--- config.mk ---
export PLATFORM = asap7
export DESIGN_NAME = uart_adder_client_flat
export DESIGN_NICKNAME = d
export VERILOG_FILES = /design/src/rtl/uart_adder_client_if.sv /design/src/rtl/uart_adder_client.sv /design/src/flat_wrapper.sv
export SDC_FILE = /design/constraint.sdc
export NUM_CORES = 1
export LEC_CHECK = 0
export ABC_AREA = 1
export BUFFER_PORTS_ARGS = -buffer_cell BUFx2_ASAP7_75t_R
export CAP_MARGIN = 5
export CORE_MARGIN = 1.5
export CORE_UTILIZATION = 45
export CORNER = WC
export CTS_CLUSTER_DIAMETER = 50
export CTS_CLUSTER_SIZE = 8
export DETAILED_ROUTE_END_ITERATION = 10
export PLACE_DENSITY = 0.71
export SLEW_MARGIN = 20
export SYNTH_ARGS = -nofsm -noshare
export SYNTH_HDL_FRONTEND = slang
export SYNTH_SLANG_ARGS = --single-unit
export TNS_END_PERCENT = 1
--- constraint.sdc ---
# times in ps, capacitances in fF
create_clock -name clk -period 830 [get_ports clk]
set_clock_uncertainty 10 [all_clocks]
set_input_delay 41.5 -clock clk [delete_from_list [all_inputs] [get_ports clk]]
set_output_delay 41.5 -clock clk [all_outputs]
set_load 1 [all_outputs]
--- src/rtl/uart_adder_client_if.sv ---
// Byte-wide AXI-stream link used by uart_adder_client on both its transmit and receive sides.
interface uart_adder_client_if;
    logic [7:0] tdata;
    logic       tvalid;
    logic       tready;

    modport master (output tdata, output tvalid, input tready);
    modport slave  (input tdata, input tvalid, output tready);
endinterface

--- src/rtl/uart_adder_client.sv ---
// Host-side initiator for the UART byte-adder service: sends A then B, waits for the sum, checks it.
// Build macro UART_ADDER_CLIENT_RETRY_EN adds one automatic re-send after the first timeout.
module uart_adder_client #(
    parameter int TIMEOUT_CYCLES = 2000000,
    parameter int CNT_W          = 32
) (
    input  logic                clk,
    input  logic                rst_n,
    input  logic                i_start,
    input  logic [7:0]          i_op_a,
    input  logic [7:0]          i_op_b,
    uart_adder_client_if.master m_axis,
    uart_adder_client_if.slave  s_axis,
    output logic                o_busy,
    output logic                o_done,
    output logic [7:0]          o_result,
    output logic                o_match,
    output logic                o_timeout,
`ifdef UART_ADDER_CLIENT_RETRY_EN
    output logic                o_retried,
`endif
    output logic                o_stray_err
);

    typedef enum logic [2:0] {
        ST_IDLE,
        ST_SEND_A,
        ST_SEND_B,
        ST_WAIT_RESP,
        ST_DONE
    } state_t;

    localparam logic [CNT_W-1:0] CNT_TERM = CNT_W'(TIMEOUT_CYCLES - 1);

    state_t           r_state;
    state_t           w_state_next;
    logic [7:0]       r_a;
    logic [7:0]       r_b;
    logic [7:0]       r_exp;
    logic [CNT_W-1:0] r_cnt;
    logic [7:0]       r_result;
    logic             r_match;
    logic             r_timeout;
    logic             r_stray;
    logic             r_s_tready;
    logic             w_s_fire;
    logic             w_m_fire;
    logic             w_cnt_term;
    logic             w_retry;
`ifdef UART_ADDER_CLIENT_RETRY_EN
    logic             r_retry_used;
`endif

    assign w_s_fire   = s_axis.tvalid && r_s_tready;
    assign w_m_fire   = m_axis.tvalid && m_axis.tready;
    assign w_cnt_term = (r_cnt == CNT_TERM);

`ifdef UART_ADDER_CLIENT_RETRY_EN
    assign w_retry = !r_retry_used;
`else
    assign w_retry = 1'b0;
`endif

    always_ff @(posedge clk or negedge rst_n) begin
        if (!rst_n) begin
            r_state <= ST_IDLE;
        end else begin
            r_state <= w_state_next;
        end
    end

    always_comb begin
        w_state_next = r_state;
        unique case (r_state)
            ST_IDLE:      if (i_start)  w_state_next = ST_SEND_A;
            ST_SEND_A:    if (w_m_fire) w_state_next = ST_SEND_B;
            ST_SEND_B:    if (w_m_fire) w_state_next = ST_WAIT_RESP;
            ST_WAIT_RESP: begin
                // A response on the terminal-count cycle takes priority over the timeout
                if (w_s_fire) begin
                    w_state_next = ST_DONE;
                end else if (w_cnt_term) begin
                    w_state_next = w_retry ? ST_SEND_A : ST_DONE;
                end
            end
            ST_DONE:      w_state_next = ST_IDLE;
            default:      w_state_next = ST_IDLE;
        endcase
    end

    always_ff @(posedge clk or negedge rst_n) begin
        if (!rst_n) begin
            r_a          <= 8'h00;
            r_b          <= 8'h00;
            r_exp        <= 8'h00;
            r_cnt        <= '0;
            r_result     <= 8'h00;
            r_match      <= 1'b0;
            r_timeout    <= 1'b0;
            r_stray      <= 1'b0;
            r_s_tready   <= 1'b0;
`ifdef UART_ADDER_CLIENT_RETRY_EN
            r_retry_used <= 1'b0;
`endif
        end else begin
            r_s_tready <= 1'b1;
            unique case (r_state)
                ST_IDLE: begin
                    if (i_start) begin
                        r_a     <= i_op_a;
                        r_b     <= i_op_b;
                        r_exp   <= i_op_a + i_op_b;
                        r_stray <= 1'b0;
`ifdef UART_ADDER_CLIENT_RETRY_EN
                        r_retry_used <= 1'b0;
`endif
                    end
                end
                ST_SEND_B: begin
                    if (w_m_fire) r_cnt <= '0;
                end
                ST_WAIT_RESP: begin
                    r_cnt <= r_cnt + 1'b1;
                    if (w_s_fire) begin
                        r_result  <= s_axis.tdata;
                        r_match   <= (s_axis.tdata == r_exp);
                        r_timeout <= 1'b0;
                    end else if (w_cnt_term) begin
                        if (w_retry) begin
                            r_cnt <= '0;
`ifdef UART_ADDER_CLIENT_RETRY_EN
                            r_retry_used <= 1'b1;
`endif
                        end else begin
                            r_timeout <= 1'b1;
                            r_match   <= 1'b0;
                        end
                    end
                end
                default: ;
            endcase
            // Any byte outside the response window is swallowed and flagged
            if (w_s_fire && (r_state != ST_WAIT_RESP)) r_stray <= 1'b1;
        end
    end

    assign m_axis.tvalid = (r_state == ST_SEND_A) || (r_state == ST_SEND_B);
    assign m_axis.tdata  = (r_state == ST_SEND_B) ? r_b :
                           (r_state == ST_SEND_A) ? r_a : 8'h00;
    assign s_axis.tready = r_s_tready;
    assign o_busy        = (r_state != ST_IDLE);
    assign o_done        = (r_state == ST_DONE);
    assign o_result      = r_result;
    assign o_match       = r_match;
    assign o_timeout     = r_timeout;
    assign o_stray_err   = r_stray;
`ifdef UART_ADDER_CLIENT_RETRY_EN
    assign o_retried     = r_retry_used;
`endif

endmodule

--- src/flat_wrapper.sv ---
// flat-port wrapper written by rule: the top's interface ports become plain ports
module uart_adder_client_flat 
#(
    parameter int TIMEOUT_CYCLES = 2000000,
    parameter int CNT_W          = 32
)
  (clk, rst_n, i_start, i_op_a, i_op_b, o_busy, o_done, o_result, o_match, o_timeout, o_stray_err, m_axis_tdata, m_axis_tvalid, m_axis_tready, s_axis_tdata, s_axis_tvalid, s_axis_tready);
  uart_adder_client_if m_axis_i ();
  uart_adder_client_if s_axis_i ();
  input  logic clk;
  input  logic rst_n;
  input  logic i_start;
  input  logic [7:0] i_op_a;
  input  logic [7:0] i_op_b;
  output logic o_busy;
  output logic o_done;
  output logic [7:0] o_result;
  output logic o_match;
  output logic o_timeout;
  output logic o_stray_err;
  output wire logic [$bits(m_axis_i.tdata)-1:0] m_axis_tdata;
  output wire logic [$bits(m_axis_i.tvalid)-1:0] m_axis_tvalid;
  input wire logic [$bits(m_axis_i.tready)-1:0] m_axis_tready;
  input wire logic [$bits(s_axis_i.tdata)-1:0] s_axis_tdata;
  input wire logic [$bits(s_axis_i.tvalid)-1:0] s_axis_tvalid;
  output wire logic [$bits(s_axis_i.tready)-1:0] s_axis_tready;
  assign m_axis_tdata = m_axis_i.tdata;
  assign m_axis_tvalid = m_axis_i.tvalid;
  assign m_axis_i.tready = m_axis_tready;
  assign s_axis_i.tdata = s_axis_tdata;
  assign s_axis_i.tvalid = s_axis_tvalid;
  assign s_axis_tready = s_axis_i.tready;
  uart_adder_client #(.TIMEOUT_CYCLES(TIMEOUT_CYCLES), .CNT_W(CNT_W)) u_core (.clk(clk), .rst_n(rst_n), .i_start(i_start), .i_op_a(i_op_a), .i_op_b(i_op_b), .m_axis(m_axis_i), .s_axis(s_axis_i), .o_busy(o_busy), .o_done(o_done), .o_result(o_result), .o_match(o_match), .o_timeout(o_timeout), .o_stray_err(o_stray_err));
endmodule
--- asap7_excerpts/config.mk ---
# Excerpt of asap7/config.mk
# The design's config.mk overrides what is set with ?=.
export DONT_USE_CELLS          = *x1p*_ASAP7* *xp*_ASAP7*
export DONT_USE_CELLS          += SDF* ICG*
export IO_PLACER_H             ?= M4
export IO_PLACER_V             ?= M5
export PLACE_DENSITY ?= 0.60
export MIN_ROUTING_LAYER       ?= M2
export MIN_CLK_ROUTING_LAYER   ?= M4
export MAX_ROUTING_LAYER       ?= M7
--- asap7_excerpts/tech.lef ---
# Excerpt of asap7/lef/asap7_tech_1x_201209.lef
LAYER M2
  TYPE ROUTING ;
  DIRECTION HORIZONTAL ;
  WIDTH 0.018 ;
  PITCH 0.045 0.036 ;
END M2
LAYER M3
  TYPE ROUTING ;
  DIRECTION VERTICAL ;
  PITCH 0.036 ;
  WIDTH 0.018 ;
END M3
LAYER M4
  TYPE ROUTING ;
  DIRECTION HORIZONTAL ;
  PITCH 0.048 ;
  WIDTH 0.024 ;
END M4
LAYER M5
  TYPE ROUTING ;
  DIRECTION VERTICAL ;
  PITCH 0.048 ;
  WIDTH 0.024 ;
END M5
LAYER M6
  TYPE ROUTING ;
  DIRECTION HORIZONTAL ;
  PITCH 0.064 ;
  WIDTH 0.032 ;
END M6
LAYER M7
  TYPE ROUTING ;
  DIRECTION VERTICAL ;
  PITCH 0.064 ;
  WIDTH 0.032 ;
  TYPE ROUTING ;
  DIRECTION VERTICAL ;
END M7
# Excerpt of asap7/lef/asap7sc7p5t_28_R_1x_220121a.lef
SITE asap7sc7p5t
  CLASS CORE ;
  SIZE 0.054 BY 0.270 ;
END asap7sc7p5t
--- asap7_excerpts/setRC.tcl ---
# Excerpt of asap7/setRC.tcl
# kohm/um and fF/um, for estimates until the routed wires are extracted.
set_layer_rc -layer M2 -resistance 4.62311E-02 -capacitance 1.84542E-01
set_layer_rc -layer M3 -resistance 3.63251E-02 -capacitance 1.53955E-01
set_layer_rc -layer M4 -resistance 2.03083E-02 -capacitance 1.89434E-01
set_layer_rc -layer M5 -resistance 1.93005E-02 -capacitance 1.71593E-01
set_layer_rc -layer M6 -resistance 1.18619E-02 -capacitance 1.76146E-01
set_layer_rc -layer M7 -resistance 1.25311E-02 -capacitance 1.47030E-01
set_wire_rc -signal -resistance 3.23151E-02 -capacitance 1.73323E-01
set_wire_rc -clock -resistance 5.13971E-02 -capacitance 1.44549E-01
--- asap7_excerpts/cells.lib ---
/* Parts of the Liberty data used for synthesis and timing (excerpt, values as in the source). It
   holds, for a selection of cell families, the type with the most total area after synthesis of run
   1. It also covers part of the worst setup path after layout of run 1. Some of that path's arcs
   have their delay table, in full. Of an arc's conditions, only those that set its delay on the
   path are kept. All files have the units and conditions of the first. Everything else is left out.
   */
/* asap7/lib/NLDM/asap7sc7p5t_INVBUF_RVT_SS_nldm_220122.lib.gz */
library (asap7sc7p5t_INVBUF_RVT_SS_nldm_211120) {
  delay_model : table_lookup;
  capacitive_load_unit (1,ff);
  leakage_power_unit : "1pW";
  time_unit : "1ps";
  voltage_unit : "1V";
  input_threshold_pct_fall : 50;
  input_threshold_pct_rise : 50;
  nom_temperature : 100;
  nom_voltage : 0.63;
  output_threshold_pct_fall : 50;
  output_threshold_pct_rise : 50;
  slew_lower_threshold_pct_fall : 10;
  slew_lower_threshold_pct_rise : 10;
  slew_upper_threshold_pct_fall : 90;
  slew_upper_threshold_pct_rise : 90;
  operating_conditions (PVT_0P63V_100C) {
    process : 1;
    temperature : 100;
    voltage : 0.63;
  }
  lu_table_template (delay_template_7x7_x1) {
    variable_1 : input_net_transition;
    variable_2 : total_output_net_capacitance;
  }
  cell (INVx2_ASAP7_75t_R) {
    area : 0.05832;
    pin (Y) {
      direction : output;
      function : "!A";
      timing () {
        related_pin : "A";
        timing_sense : negative_unate;
        timing_type : combinational;
        cell_fall (delay_template_7x7_x1) {
          index_1 ("5, 10, 20, 40, 80, 160, 320");
          index_2 ("1.44, 2.88, 5.76, 11.52, 23.04, 46.08, 92.16");
          values ( \
            "7.64839, 11.1772, 18.1694, 32.1173, 59.9632, 115.725, 227.122", \
            "9.46342, 13.0007, 20.0403, 33.9318, 61.8148, 117.44, 228.859", \
            "12.669, 16.7959, 23.8112, 37.7325, 65.6073, 121.241, 232.515", \
            "17.0873, 22.8326, 31.5101, 45.5291, 73.4547, 129.268, 240.304", \
            "23.0666, 31.2309, 43.3065, 60.842, 88.9141, 143.928, 254.577", \
            "31.041, 42.288, 59.2652, 84.1483, 119.386, 175.811, 286.956", \
            "41.5641, 57.5085, 81.2322, 115.708, 165.692, 236.708, 349.171" \
          );
        }
      }
    }
    pin (A) {
      direction : input;
      capacitance : 1.10936;
      rise_capacitance : 1.10936;
      fall_capacitance : 1.10765;
    }
  }
}
/* asap7/lib/NLDM/asap7sc7p5t_OA_RVT_SS_nldm_211120.lib.gz */
library (asap7sc7p5t_OA_RVT_SS_nldm_211120) {
  lu_table_template (delay_template_7x7_x1) {
    variable_1 : input_net_transition;
    variable_2 : total_output_net_capacitance;
  }
  cell (OAI21x1_ASAP7_75t_R) {
    area : 0.11664;
    pin (Y) {
      direction : output;
      function : "(!A1 * !A2) + (!B)";
      timing () {
        related_pin : "B";
        timing_sense : negative_unate;
        timing_type : combinational;
        when : "(!A1 * A2)";
        cell_fall (delay_template_7x7_x1) {
          index_1 ("5, 10, 20, 40, 80, 160, 320");
          index_2 ("0.72, 1.44, 2.88, 5.76, 11.52, 23.04, 46.08");
          values ( \
            "11.4153, 14.6976, 21.1678, 33.7366, 58.9104, 109.034, 209.31", \
            "12.956, 16.2643, 22.6897, 35.372, 60.4675, 110.628, 210.918", \
            "16.2831, 19.6217, 26.0018, 38.6751, 63.8983, 114.026, 214.193", \
            "21.2404, 25.5968, 32.918, 45.6785, 70.674, 120.624, 220.797", \
            "27.8851, 33.9448, 43.7124, 59.3138, 84.8061, 134.846, 234.697", \
            "37.1255, 45.199, 58.4517, 79.5789, 112.051, 162.29, 262.003", \
            "50.0386, 60.8046, 78.3693, 106.97, 150.131, 216.462, 319.775" \
          );
        }
      }
    }
    pin (A1) {
      direction : input;
      capacitance : 1.02824;
      rise_capacitance : 1.02824;
      fall_capacitance : 1.01848;
    }
    pin (A2) {
      direction : input;
      capacitance : 0.874367;
      rise_capacitance : 0.874367;
      fall_capacitance : 0.872499;
    }
    pin (B) {
      direction : input;
      capacitance : 1.16756;
      rise_capacitance : 1.16664;
      fall_capacitance : 1.16756;
    }
  }
}
/* asap7/lib/NLDM/asap7sc7p5t_SEQ_RVT_SS_nldm_220123.lib */
library (asap7sc7p5t_SEQ_RVT_SS_nldm_220123) {
  cell (DFFASRHQNx1_ASAP7_75t_R) {
    area : 0.37908;
    leakage_power () {
      value : 4004.39;
    }
    pin (QN) {
      direction : output;
      function : "IQN";
    }
    pin (CLK) {
      direction : input;
      capacitance : 0.433982;
      rise_capacitance : 0.433982;
      fall_capacitance : 0.433396;
    }
    pin (D) {
      direction : input;
      capacitance : 0.527811;
      rise_capacitance : 0.527811;
      fall_capacitance : 0.521693;
    }
    pin (RESETN) {
      direction : input;
      capacitance : 0.704025;
      rise_capacitance : 0.704025;
      fall_capacitance : 0.701066;
    }
    pin (SETN) {
      direction : input;
      capacitance : 1.02641;
      rise_capacitance : 1.02641;
      fall_capacitance : 1.0259;
    }
    ff (IQN,IQNN) {
      clear : "!SETN";
      clocked_on : "CLK";
      next_state : "!D";
      preset : "!RESETN";
    }
  }
}
/* asap7/lib/NLDM/asap7sc7p5t_SIMPLE_RVT_SS_nldm_211120.lib.gz */
library (asap7sc7p5t_SIMPLE_RVT_SS_nldm_211120) {
  cell (NAND2x1_ASAP7_75t_R) {
    area : 0.08748;
    leakage_power () {
      value : 1019.9;
    }
    pin (Y) {
      direction : output;
      function : "(!A) + (!B)";
    }
    pin (A) {
      direction : input;
      capacitance : 0.924899;
      rise_capacitance : 0.924899;
      fall_capacitance : 0.89242;
    }
    pin (B) {
      direction : input;
      capacitance : 0.924444;
      rise_capacitance : 0.924352;
      fall_capacitance : 0.924444;
    }
  }
  cell (NOR2x1_ASAP7_75t_R) {
    area : 0.08748;
    leakage_power () {
      value : 1352.53;
    }
    pin (Y) {
      direction : output;
      function : "(!A * !B)";
    }
    pin (A) {
      direction : input;
      capacitance : 0.940205;
      rise_capacitance : 0.913092;
      fall_capacitance : 0.940205;
    }
    pin (B) {
      direction : input;
      capacitance : 0.955654;
      rise_capacitance : 0.955654;
      fall_capacitance : 0.953931;
    }
  }
  cell (XOR2x2_ASAP7_75t_R) {
    area : 0.16038;
    leakage_power () {
      value : 3291.53;
    }
    pin (Y) {
      direction : output;
      function : "(A * !B) + (!A * B)";
    }
    pin (A) {
      direction : input;
      capacitance : 0.847255;
      rise_capacitance : 0.783507;
      fall_capacitance : 0.847255;
    }
    pin (B) {
      direction : input;
      capacitance : 0.901156;
      rise_capacitance : 0.901156;
      fall_capacitance : 0.893152;
    }
  }
}
* Use of the excerpt's cells after synthesis of run 1
** Cells by type
- DFFASRHQNx1 :: number 71, total area 26.915 µm²
- NOR2x1 :: number 92, total area 8.048 µm²
- NAND2x1 :: number 77, total area 6.736 µm²
- XOR2x2 :: number 27, total area 4.330 µm²
- OAI21x1 :: number 26, total area 3.033 µm²
- INVx2 :: number 4, total area 0.233 µm²
- types not in the excerpt (27) :: number 263, total area 22.730 µm²
- all cells :: number 560, total area 72.025 µm²

* Worst setup path after layout of run 1, arc by arc
Loads are pin plus wire capacitance. Wire resistance can move a delay away from a plain table lookup.
** Launch
- Path type :: flip-flop to flip-flop
- Clock arrival at the launching flip-flop :: 93.4 ps
** Arc by arc
- DFFASRHQNx1 :: timing arc CLK to QN, transitions rise to fall, input wire delay 0.0 ps, input slew 38.7 ps, output load 5.64 fF, cell delay 135.2 ps, output arrival 228.5 ps
- INVx1 :: timing arc A to Y, transitions fall to rise, input wire delay 0.7 ps, input slew 88.0 ps, output load 7.33 fF, cell delay 82.8 ps, output arrival 312.0 ps
- AND3x1 :: timing arc B to Y, transitions rise to rise, input wire delay 0.2 ps, input slew 121.8 ps, output load 9.89 fF, cell delay 117.4 ps, output arrival 429.7 ps
- INVx2 :: timing arc A to Y, transitions rise to fall, input wire delay 1.4 ps, input slew 155.1 ps, output load 16.55 fF, cell delay 95.0 ps, output arrival 526.0 ps
- AOI21x1 :: timing arc B to Y, transitions fall to rise, input wire delay 2.7 ps, input slew 123.7 ps, output load 2.22 fF, cell delay 52.3 ps, output arrival 581.0 ps
- OAI21x1 :: timing arc B to Y, transitions rise to fall, input wire delay 0.2 ps, input slew 67.4 ps, output load 1.92 fF, cell delay 34.3 ps, output arrival 615.5 ps
- AND2x2 :: timing arc B to Y, transitions fall to fall, input wire delay 0.1 ps, input slew 37.7 ps, output load 0.92 fF, cell delay 38.4 ps, output arrival 654.0 ps
- AOI21x1 :: timing arc A2 to Y, transitions fall to rise, input wire delay 0.1 ps, input slew 12.9 ps, output load 0.63 fF, cell delay 16.4 ps, output arrival 670.5 ps
** At the end point
- Data arrival time :: 670.5 ps
- Data required time :: 889.3 ps
- Slack :: 218.8 ps

==> summary.txt, run 1 <==
outcome: finished, final reports clean
Setup-failing EPs final: 0
crit-path cells: INVx1 -> AND3x1 -> INVx2 -> AOI21x1 -> OAI21x1 -> AND2x2 -> AOI21x1
Main synth FF type: DFFASRHQNx1
Netlist cell types: 33
Initial Util: 45.9%
DR vias: 5,071
crit-path max FO: 15
GRT overflow: 0
Synth area leader: DFFASRHQNx1
Ys Warns: 1
Worst R2R Path Depth: 7
gr usage total: 7.15%
minimum clock period: 611 ps
Pint: 0.214 mW
TritonCTS buffer count: 9
Hold Violations, Final: 0
crit end category: flop
CTS tree: built
area of the multi-input gates: 39.4 um2
post-DR wirelength/cell: 1.72 um
TNS Setup: 0 ps
TritonRoute pass-1 iters: 4
CP arrival: 671 ps
cell mode on critical path: AOI21x1
sw frac: 40.4%
Mapped Area: 72.0 um2
Clock Power Share: 14.7%
Synth Instances: 560
Critical Path Start Type: flop
FMAX: 1.64 GHz
Bufs on Longest Clock Path: 2
Hold-fix buffers, CTS: 50
clock-pin slew on the worst setup and hold paths: 39 ps
CP Class: reg2reg
number of global-route vias before repair: 4,967
ANT nets after route: 0
layout cell share with drive strength beyond 1: 27.9%
M2 Track Usage GR: 15.0%
power after layout: 0.360 mW
Synth top area share: 37.4%
port bufs: 51
via/cell ratio: 6.17
CP required: 889 ps
Slew Limit Fails: 0
Rel. slew slack: 35.4%
CP top delay family: buffers and inverters
Clock Sinks: 71
PD cells: 4200 mW/mm2
Worst Hold Class: in2async
chip width: 15.7 um
Reg area: 26.9 um2
# DRC: 0
area grow syn2layout: 19.2%
Leakage: 801 nW
core area: 157 um2
die area: 245 um2
syn_area_per_cell: 0.129 um2
Filler cells: 808
setup bufs post-CTS: 0
Top Ports: 52
Std-Cell Rows: 46
H-tree depth: 3
Clk Latency, worst-skew pair: 94 ps
busiest grt layer: M3
die height: 15.7 um
HPWL after detailed placement: 1.08 mm
period utilization: 73.6%
CTS root buf: BUFx4
most frequent cells in the layout: BUFx2 (105), NOR2x1 (92), INVx1 (79), NAND2x1 (77), TIEHIx1 (72)
CP Depth: 7
placer congestion estimate: 0.526
Net Switching: 0.146 mW
commonest non-fill, non-tap cell in the layout: BUFx2
#FFs+latches synth: 71
Global Route M3 Usage: 15.3%
Sequential Power Share: 39.6%
worst path bufs/invs: 2
DRT iter0 DRCs: 96
Worst path max stage delay: 135 ps
Max stage delay cell, worst path: DFFASRHQNx1
maximum VDD drop: 1230 uV
combinational cell fraction of total power: 45.7%
Layout Nets: 756
Worst Tran Pin Value: 207 ps
top cells by area, synth: DFFASRHQNx1 (37%), NOR2x1 (11%), NAND2x1 (9.4%)
first-pass GRT wire length: 2.31 mm
largest net degree at the start of global routing: 43
Async SR Flop Fraction: 100%
RSZ-0062 raised after global routing: no
WL final: 1.41 mm
antenna cell count: 0
sequential area share after synthesis: 37.4%
Max-cap violations: 0
GRT M4 Usage: 2.13%
==> Yosys cell counts (all sizes together), types with 3 or more instances <==
cell type,number
OAI22,5
DFFASRHQN,71
NAND3,7
XOR2,27
OR2,11
OR3,4
NAND2,80
AOI21,14
OA21,4
AND2,20
XNOR2,5
NOR3,6
AO21,31
INV,83
AND3,22
OA211,3
NOR2,95
AO32,10
BUF,25
OAI21,26
==> metrics by stage <==
step	worst slack (ps)	cells	util, %	hold slack (ps)	area [um2]
2_1_floorplan	393	631	-	3.25	75.1
3_3_place_gp	218	752	50.8	71.2	79.8
3_5_place_dp	207	752	50.8	72.2	79.8
4_1_cts	202	817	54.4	0.644	85.3
5_1_grt	195	822	54.7	-0.393	85.8
6_report	219	822	54.7	0.833	85.8
==> cell type report <==
| type | instances | area share (%) |
|---|---|---|
| tie | 72 | 3.67 |
| sequential | 71 | 31.4 |
| tap | 92 | 3.13 |
| clock inverter | 5 | 0.815 |
| clock buffer | 10 | 1.31 |
| multi-input combinational | 380 | 45.9 |
| timing repair buffer | 109 | 9.50 |
| inverter | 83 | 4.30 |
==> path summary, 6_finish.rpt <==
kind	start	endpoint	slack, ps
max	u_core.r_state[1]	u_core.r_state[0]	219
min	rst_n	u_core.r_cnt[31]	0.8
max reg2reg	u_core.r_state[1]	u_core.r_state[0]	219
min reg2reg	u_core.o_match	u_core.o_match	73
max in group asynchronous	rst_n	u_core.r_b[1]	713
min in group clk	i_op_b[1]	u_core.r_b[1]	7
==> cells by family after synthesis <==
| group | after synthesis | share of synthesized area, % |
|---|---|---|
| adder cells (fa/ha/maj) | 1 | 0.283 |
| flip-flops | 71 | 37.4 |
| XOR/XNOR | 32 | 7.13 |
| AND/OR/NAND/NOR | 247 | 31.8 |
| buffers and inverters | 108 | 7.85 |
| other | 1 | 0.0607 |
| AO/OA/AOI/OAI | 100 | 15.5 |
==> layer usage <==
layer / wire (um) / part of all wire, %
M6: 0 / 0
M5: 35 / 2.5
M7: 0 / 0
M2: 523 / 37
M4: 118 / 8.4
M3: 734 / 52
==> power groups by stage <==
stage	registers (mW)	clock network, mW	logic, mW
final	0.143	0.0530	0.165
after global routing	0.145	0.0564	0.173
after CTS	0.143	0.0538	0.164
after detailed placement	0.145	0	0.160
after global placement	0.144	0	0.158
after floorplan	0.139	0	0.141
==> sequential cells by signal (all words and copies together) (netlist names) <==
register	cells
u_core.o_result	8
u_core.o_match	1
u_core.r_b	8
u_core.s_axis.tready	1
u_core.o_timeout	1
u_core.r_a	8
u_core.o_stray_err	1
u_core.r_state	3
u_core.r_exp	8
u_core.r_cnt	32
==> tightest hold or removal path, delay by kind of cell <==
family | cells | cell delay, ps
buffers and inverters | 4 | 115
(Power assumes the default switching activity.)
==> run 2, diff against run 1 <==
clock period = 630 ps   (was 830 ps; I/O delays follow)
==> run 2 against run 1 <==
Clock power rose by 38%. Global-route usage is essentially flat. Critical path type unchanged. Sequential share of layout area is 0.43 points lower. Maximum frequency increased by 21%. Critical path depth is the same. Combinational power rose by 33%. Power grew 34%. Utilization rose by 0.76 points.
==> summary.txt, run 2 (synthesis gave the netlist of run 1 again) <==
outcome: finished, final reports clean
die height: 15.7 um
Initial Util: 45.9%
placer congestion estimate: 0.520
Slew Limit Fails: 0
power after layout: 0.482 mW
core area: 157 um2
Setup-failing EPs final: 0
post-CTS sizing: 0
maximum VDD drop: 1420 uV
DRT iter0 DRCs: 136
Worst Hold Class: in2async
PD cells: 5540 mW/mm2
TNS Setup: 0 ps
max reg flops: 32
HPWL after detailed placement: 1.09 mm
CP arrival: 563 ps
via/cell ratio: 6.16
routed length on M2: 513 um
CTS tree: built
CTS root buf: BUFx4
largest net degree at the start of global routing: 39
# DRC: 0
Std-Cell Rows: 46
crit end category: flop
gr usage total: 7.20%
post-DR wirelength/cell: 1.69 um
CP Class: reg2reg
M3 wire len: 740 um
number of global-route vias before repair: 4,921
crit path from: u_core.r_state[2]
chip width: 15.7 um
Top reg by flops: u_core.r_cnt
Leakage: 819 nW
Hold Violations, Final: 0
Clk Latency, worst-skew pair: 95 ps
Top Ports: 52
port bufs: 51
Rel. slew slack: 40.5%
Critical Path Start Type: flop
crit-path max FO: 27
Bufs on Longest Clock Path: 2
area grow syn2layout: 20.8%
period utilization: 80.4%
Max-cap violations: 0
WL final: 1.41 mm
wire length on M4: 116 um
Layout Nets: 766
R2R setup slack: 123 ps
antenna cell count: 0
commonest non-fill, non-tap cell in the layout: BUFx2
worst r2r src: u_core.r_state[2]
TritonRoute pass-1 iters: 3
H-tree depth: 3
CP required: 686 ps
first-pass GRT wire length: 2.32 mm
TritonCTS buffer count: 9
Worst Tran Pin Value: 190 ps
minimum clock period: 507 ps
ANT nets after route: 0
FMAX: 1.97 GHz
DR vias: 5,135
RSZ-0062 raised after global routing: no
clock-pin slew on the worst setup and hold paths: 41 ps
GRT overflow: 0
die area: 245 um2
layout cell share with drive strength beyond 1: 29.0%
Clock Sinks: 71
most frequent cells in the layout: BUFx2 (109), NOR2x1 (92), INVx1 (79), NAND2x1 (77), TIEHIx1 (72)
-- run 2: changes by cell type in the layout (fill, tap and decap cells not counted) --
cell | before | now
BUFx10 | 1 | 2
INVx5 | 3 | 1
INVx6 | 0 | 1
BUFx6f | 2 | 1
CKINVDCx5p33 | 1 | 2
BUFx3 | 1 | 7
INVx4 | 0 | 1
BUFx2 | 105 | 109
-- run 2: worst paths after layout --
path | to | depth (start not counted)
worst max-delay path | u_core.r_a[6] | 7
worst min-delay path | u_core.r_cnt[29] | 5
worst max register to register | u_core.r_a[6] | 7
worst min register to register | u_core.o_match | 1
max in group asynchronous | u_core.r_a[6] | 7
min in group clk | u_core.o_result[4] | 4
-- run 2: critical path, stage by stage (launching register included) --
cell and delay [ps]:
DFFASRHQNx1 117, NAND2x1 57, INVx2 44, NAND2x2 34
NOR2x2 61, BUFx3 86, NOR2x1 28, AO21x1 30
-- run 2: metal layers --
layer	vias up	part of all wire, %	track usage (%)
M1	2032	-	-
M2	2824	36	15.1
M3	241	53	15.5
M4	38	8.2	1.94
M5	0	2.8	2.29
M6	0	0	0
M7	-	0	0
-- run 2: what timing repair did --
| action | in CTS | in global routing |
|---|---|---|
| setup buffers | 0 | 0 |
| endpoints found under the hold margin | 64 | 4 |
| hold buffers | 55 | 1 |
-- run 2: stage by stage --
stage	std cells	util, %	setup WS (ps)	hold slack [ps]	area, um2
floorplan	631	-	193	-6.75	75.1
global placement	754	51.0	148	49.7	80.0
detailed placement	754	51.0	135	51.4	80.0
CTS	825	54.9	126	3.69	86.1
global route	833	55.4	105	0.740	87.0
finish	833	55.4	123	6.56	87.0
-- run 2: cell type report --
cell class / count / area, um2
Clock buffer: 10 / 1.12
Timing Repair Buffer: 119 / 9.03
Fill cell: 825 / 69.9
Multi-Input combinational cell: 380 / 39.4
Clock inverter: 6 / 1.02
Inverter: 83 / 3.69
Tie cell: 72 / 3.15
Tap cell: 92 / 2.68
Sequential cell: 71 / 26.9
-- run 2: power by group --
group | switching [mW] | internal, mW | total, mW | leakage (nW)
registers | 0.0422 | 0.146 | 0.189 | 150
clock network | 0.0431 | 0.0302 | 0.0733 | 29.2
logic | 0.110 | 0.110 | 0.220 | 639
total | 0.195 | 0.286 | 0.482 | 819
==> run 3, diff against run 2 <==
ABC_AREA = 0   (was 1)
PLACE_DENSITY = 0.72   (was 0.71)
clock period = 470 ps   (was 630 ps; I/O delays follow)
==> run 3 against run 2 <==
The flow now finishes with violations (negative setup slack). Die area shrank 16%. Hold slack lost 4.3 ps. Maximum frequency grew 3.8%. Sequential power grew 4%. Critical endpoint is now u_core.r_cnt[29].
==> summary.txt, run 3 <==
worst path bufs/invs: 0
Max-cap violations: 0
Worst R2R Path Depth: 6
count leader, synth: DFFASRHQNx1
Hold Path Sink: u_core.r_exp[1]
core area: 125 um2
maximum VDD drop: 2620 uV
period utilization: 104%
Worst Hold Class: in2reg
Async SR Flop Fraction: 100%
largest net degree at the start of global routing: 44
chip width: 14.3 um
worst r2r src: u_core.r_cnt[8]
Synth top area share: 46.6%
area grow syn2layout: 31.5%
outcome: finished with violations
Worst Setup Slack, final: -17.9 ps
CTS tree: built
R2R setup slack: -18 ps
Slew Limit Fails: 0
commonest non-fill, non-tap cell in the layout: BUFx2
Critical Path Start Type: flop
ANT nets after route: 0
DR vias: 4,448
Netlist cell types: 32
Top reg by flops: u_core.r_cnt
clock-pin slew on the worst setup and hold paths: 32 ps
CP arrival: 540 ps
worst hold stages: 4
dpl cells: 618
HPWL after detailed placement: 887 um
die area: 205 um2
crit-path cells: OR5x1 -> OR3x1 -> OR3x1 -> OR4x1 -> XOR2x2 -> AND2x4
gr usage total: 7.42%
first-pass GRT wire length: 2.01 mm
Main synth FF type: DFFASRHQNx1
Top Ports: 52
PD cells: 6990 mW/mm2
crit-path max FO: 5
port bufs: 51
Synth area leader: DFFASRHQNx1
worst flop-to-flop path endpoint: u_core.r_cnt[29]
Mapped Area: 57.8 um2
TNS Setup: -45.0 ps
WL final: 1.21 mm
die height: 14.3 um
M2 Track Usage GR: 16.4%
most frequent cells in the layout: BUFx2 (149), TIEHIx1 (72), DFFASRHQNx1 (71), AND2x2 (31), AO21x1 (30)
Synth Instances: 377
Clock Sinks: 71
Max stage delay cell, worst path: DFFASRHQNx1
# DRC: 0
RSZ-0062 raised after global routing: yes
Setup-failing EPs final: 5
Worst Tran Pin Value: 149 ps
Hold Violations, Final: 0
number of global-route vias before repair: 4,224
Ys Warns: 1
top cells by area, synth: DFFASRHQNx1 (47%), XNOR2x2 (5.3%), XOR2x2 (5.0%)
CP required: 522 ps
post-DR wirelength/cell: 1.76 um
max reg flops: 32
Layout Nets: 633
CP top delay family: simple AND/OR/NAND/NOR gates
Rel. slew slack: 53.5%
Initial Util: 46.2%
synth cell count leaders: DFFASRHQNx1 (71), AND2x2 (31), AO21x1 (30)
TritonCTS buffer count: 9
GRT overflow: 0
busiest grt layer: M2
failing checks: negative setup slack
Std-Cell Rows: 41
H-tree depth: 3
DRT iter0 DRCs: 95
crit end category: flop
GRT M4 Usage: 2.39%
syn_area_per_cell: 0.153 um2
via/cell ratio: 6.47
minimum clock period: 488 ps
Worst path max stage delay: 95 ps
Bufs on Longest Clock Path: 2
TritonRoute pass-1 iters: 3
cell mode on critical path: OR3x1
Clk Latency, worst-skew pair: 92 ps
worst hold start: i_start
CP Class: reg2reg
CTS root buf: BUFx4
FMAX: 2.05 GHz
#FFs+latches synth: 71
Leakage: 783 nW
Post-Layout Cell Count: 688
sequential area share after synthesis: 46.6%
placer congestion estimate: 0.553
Global Route M3 Usage: 15.2%
antenna cell count: 0
layout cell share with drive strength beyond 1: 44.2%
-- run 3: cell count changes after synthesis, sizes merged, moves of 9 or more --
cell / before / now
AND2: 20 / 33
INV: 83 / 26
XNOR2: 5 / 19
AO32: 10 / 1
NAND2: 80 / 16
OR4: 0 / 19
OR3: 4 / 26
XOR2: 27 / 18
AOI21: 14 / 5
NOR2: 95 / 22
BUF: 25 / 15
OAI21: 26 / 10
-- run 3: metal layers --
| layer | up-vias | routed length (um) | part of all wire (%) |
|---|---|---|---|
| M7 | - | 0 | 0 |
| M6 | 0 | 0 | 0 |
| M5 | 2 | 35 | 2.9 |
| M4 | 37 | 122 | 10 |
| M3 | 267 | 607 | 50 |
| M2 | 2469 | 447 | 37 |
| M1 | 1673 | - | - |
-- run 3: worst min-delay path: stages --
cell	delay, ps
BUFx2	19
BUFx2	31
AND3x1	41
AOI21x1	14
-- run 3: cell families after synthesis --
| kind of cell | share of synthesized area (%) |
|---|---|
| adder cells (fa/ha/maj) | 1.26 |
| AND/OR/NAND/NOR | 24.2 |
| other | 0.0757 |
| AO/OA/AOI/OAI | 13.7 |
| XOR/XNOR | 10.3 |
| buffers and inverters | 3.89 |
| flip-flops | 46.6 |
-- run 3: area by class of cell --
class | instances | area, um2
fillers | 597 | 49.0
multi-input cells | 264 | 28.6
flip-flops and latches | 71 | 26.9
repair buffers | 159 | 12.1
tie cells | 72 | 3.15
well taps | 82 | 2.39
clock buffers | 14 | 1.69
inverters | 26 | 1.14
-- run 3: where the power goes --
| group | leakage, nW | switching, mW | internal (mW) |
|---|---|---|---|
| sequential | 152 | 0.0274 | 0.169 |
| clock | 29.0 | 0.0450 | 0.0508 |
| combinational | 602 | 0.111 | 0.127 |
-- run 3: worst max path at each step --
stage,from,endpoint,slack (ps),depth (start not counted)
2_1_floorplan,u_core.r_cnt[10],u_core.r_cnt[29],-62,7
3_3_place_gp,u_core.r_cnt[12],u_core.r_cnt[29],-6,6
3_5_place_dp,u_core.r_cnt[12],u_core.r_cnt[29],-13,6
4_1_cts,u_core.r_cnt[8],u_core.r_cnt[27],-16,6
5_1_grt,u_core.r_cnt[8],u_core.r_cnt[29],-31,6
6_report,u_core.r_cnt[8],u_core.r_cnt[29],-18,6
-- run 3: per-stage QoR --
| stage | utilization, % | total power [mW] | worst slack (ps) | hold WS [ps] | instance area, um2 |
|---|---|---|---|---|---|
| 2_1_floorplan | - | 0.370 | -62.1 | -14.7 | 60.9 |
| 3_3_place_gp | 56.0 | 0.425 | -5.71 | 53.1 | 70.0 |
| 3_5_place_dp | 56.0 | 0.429 | -13.2 | 53.3 | 70.0 |
| 4_1_cts | 60.7 | 0.531 | -15.6 | 0.0369 | 75.9 |
| 5_1_grt | 60.8 | 0.551 | -30.9 | 0.776 | 75.9 |
| 6_report | 60.8 | 0.531 | -17.9 | 2.27 | 75.9 |
-- run 3: timing repair --
item                                    CTS  global route
endpoints found under the setup margin   16            20
pin swaps                                 7             8
endpoints found under the hold margin    74             0
gates cloned                              0             0
setup buffers                             0             0
hold buffers                             56             0
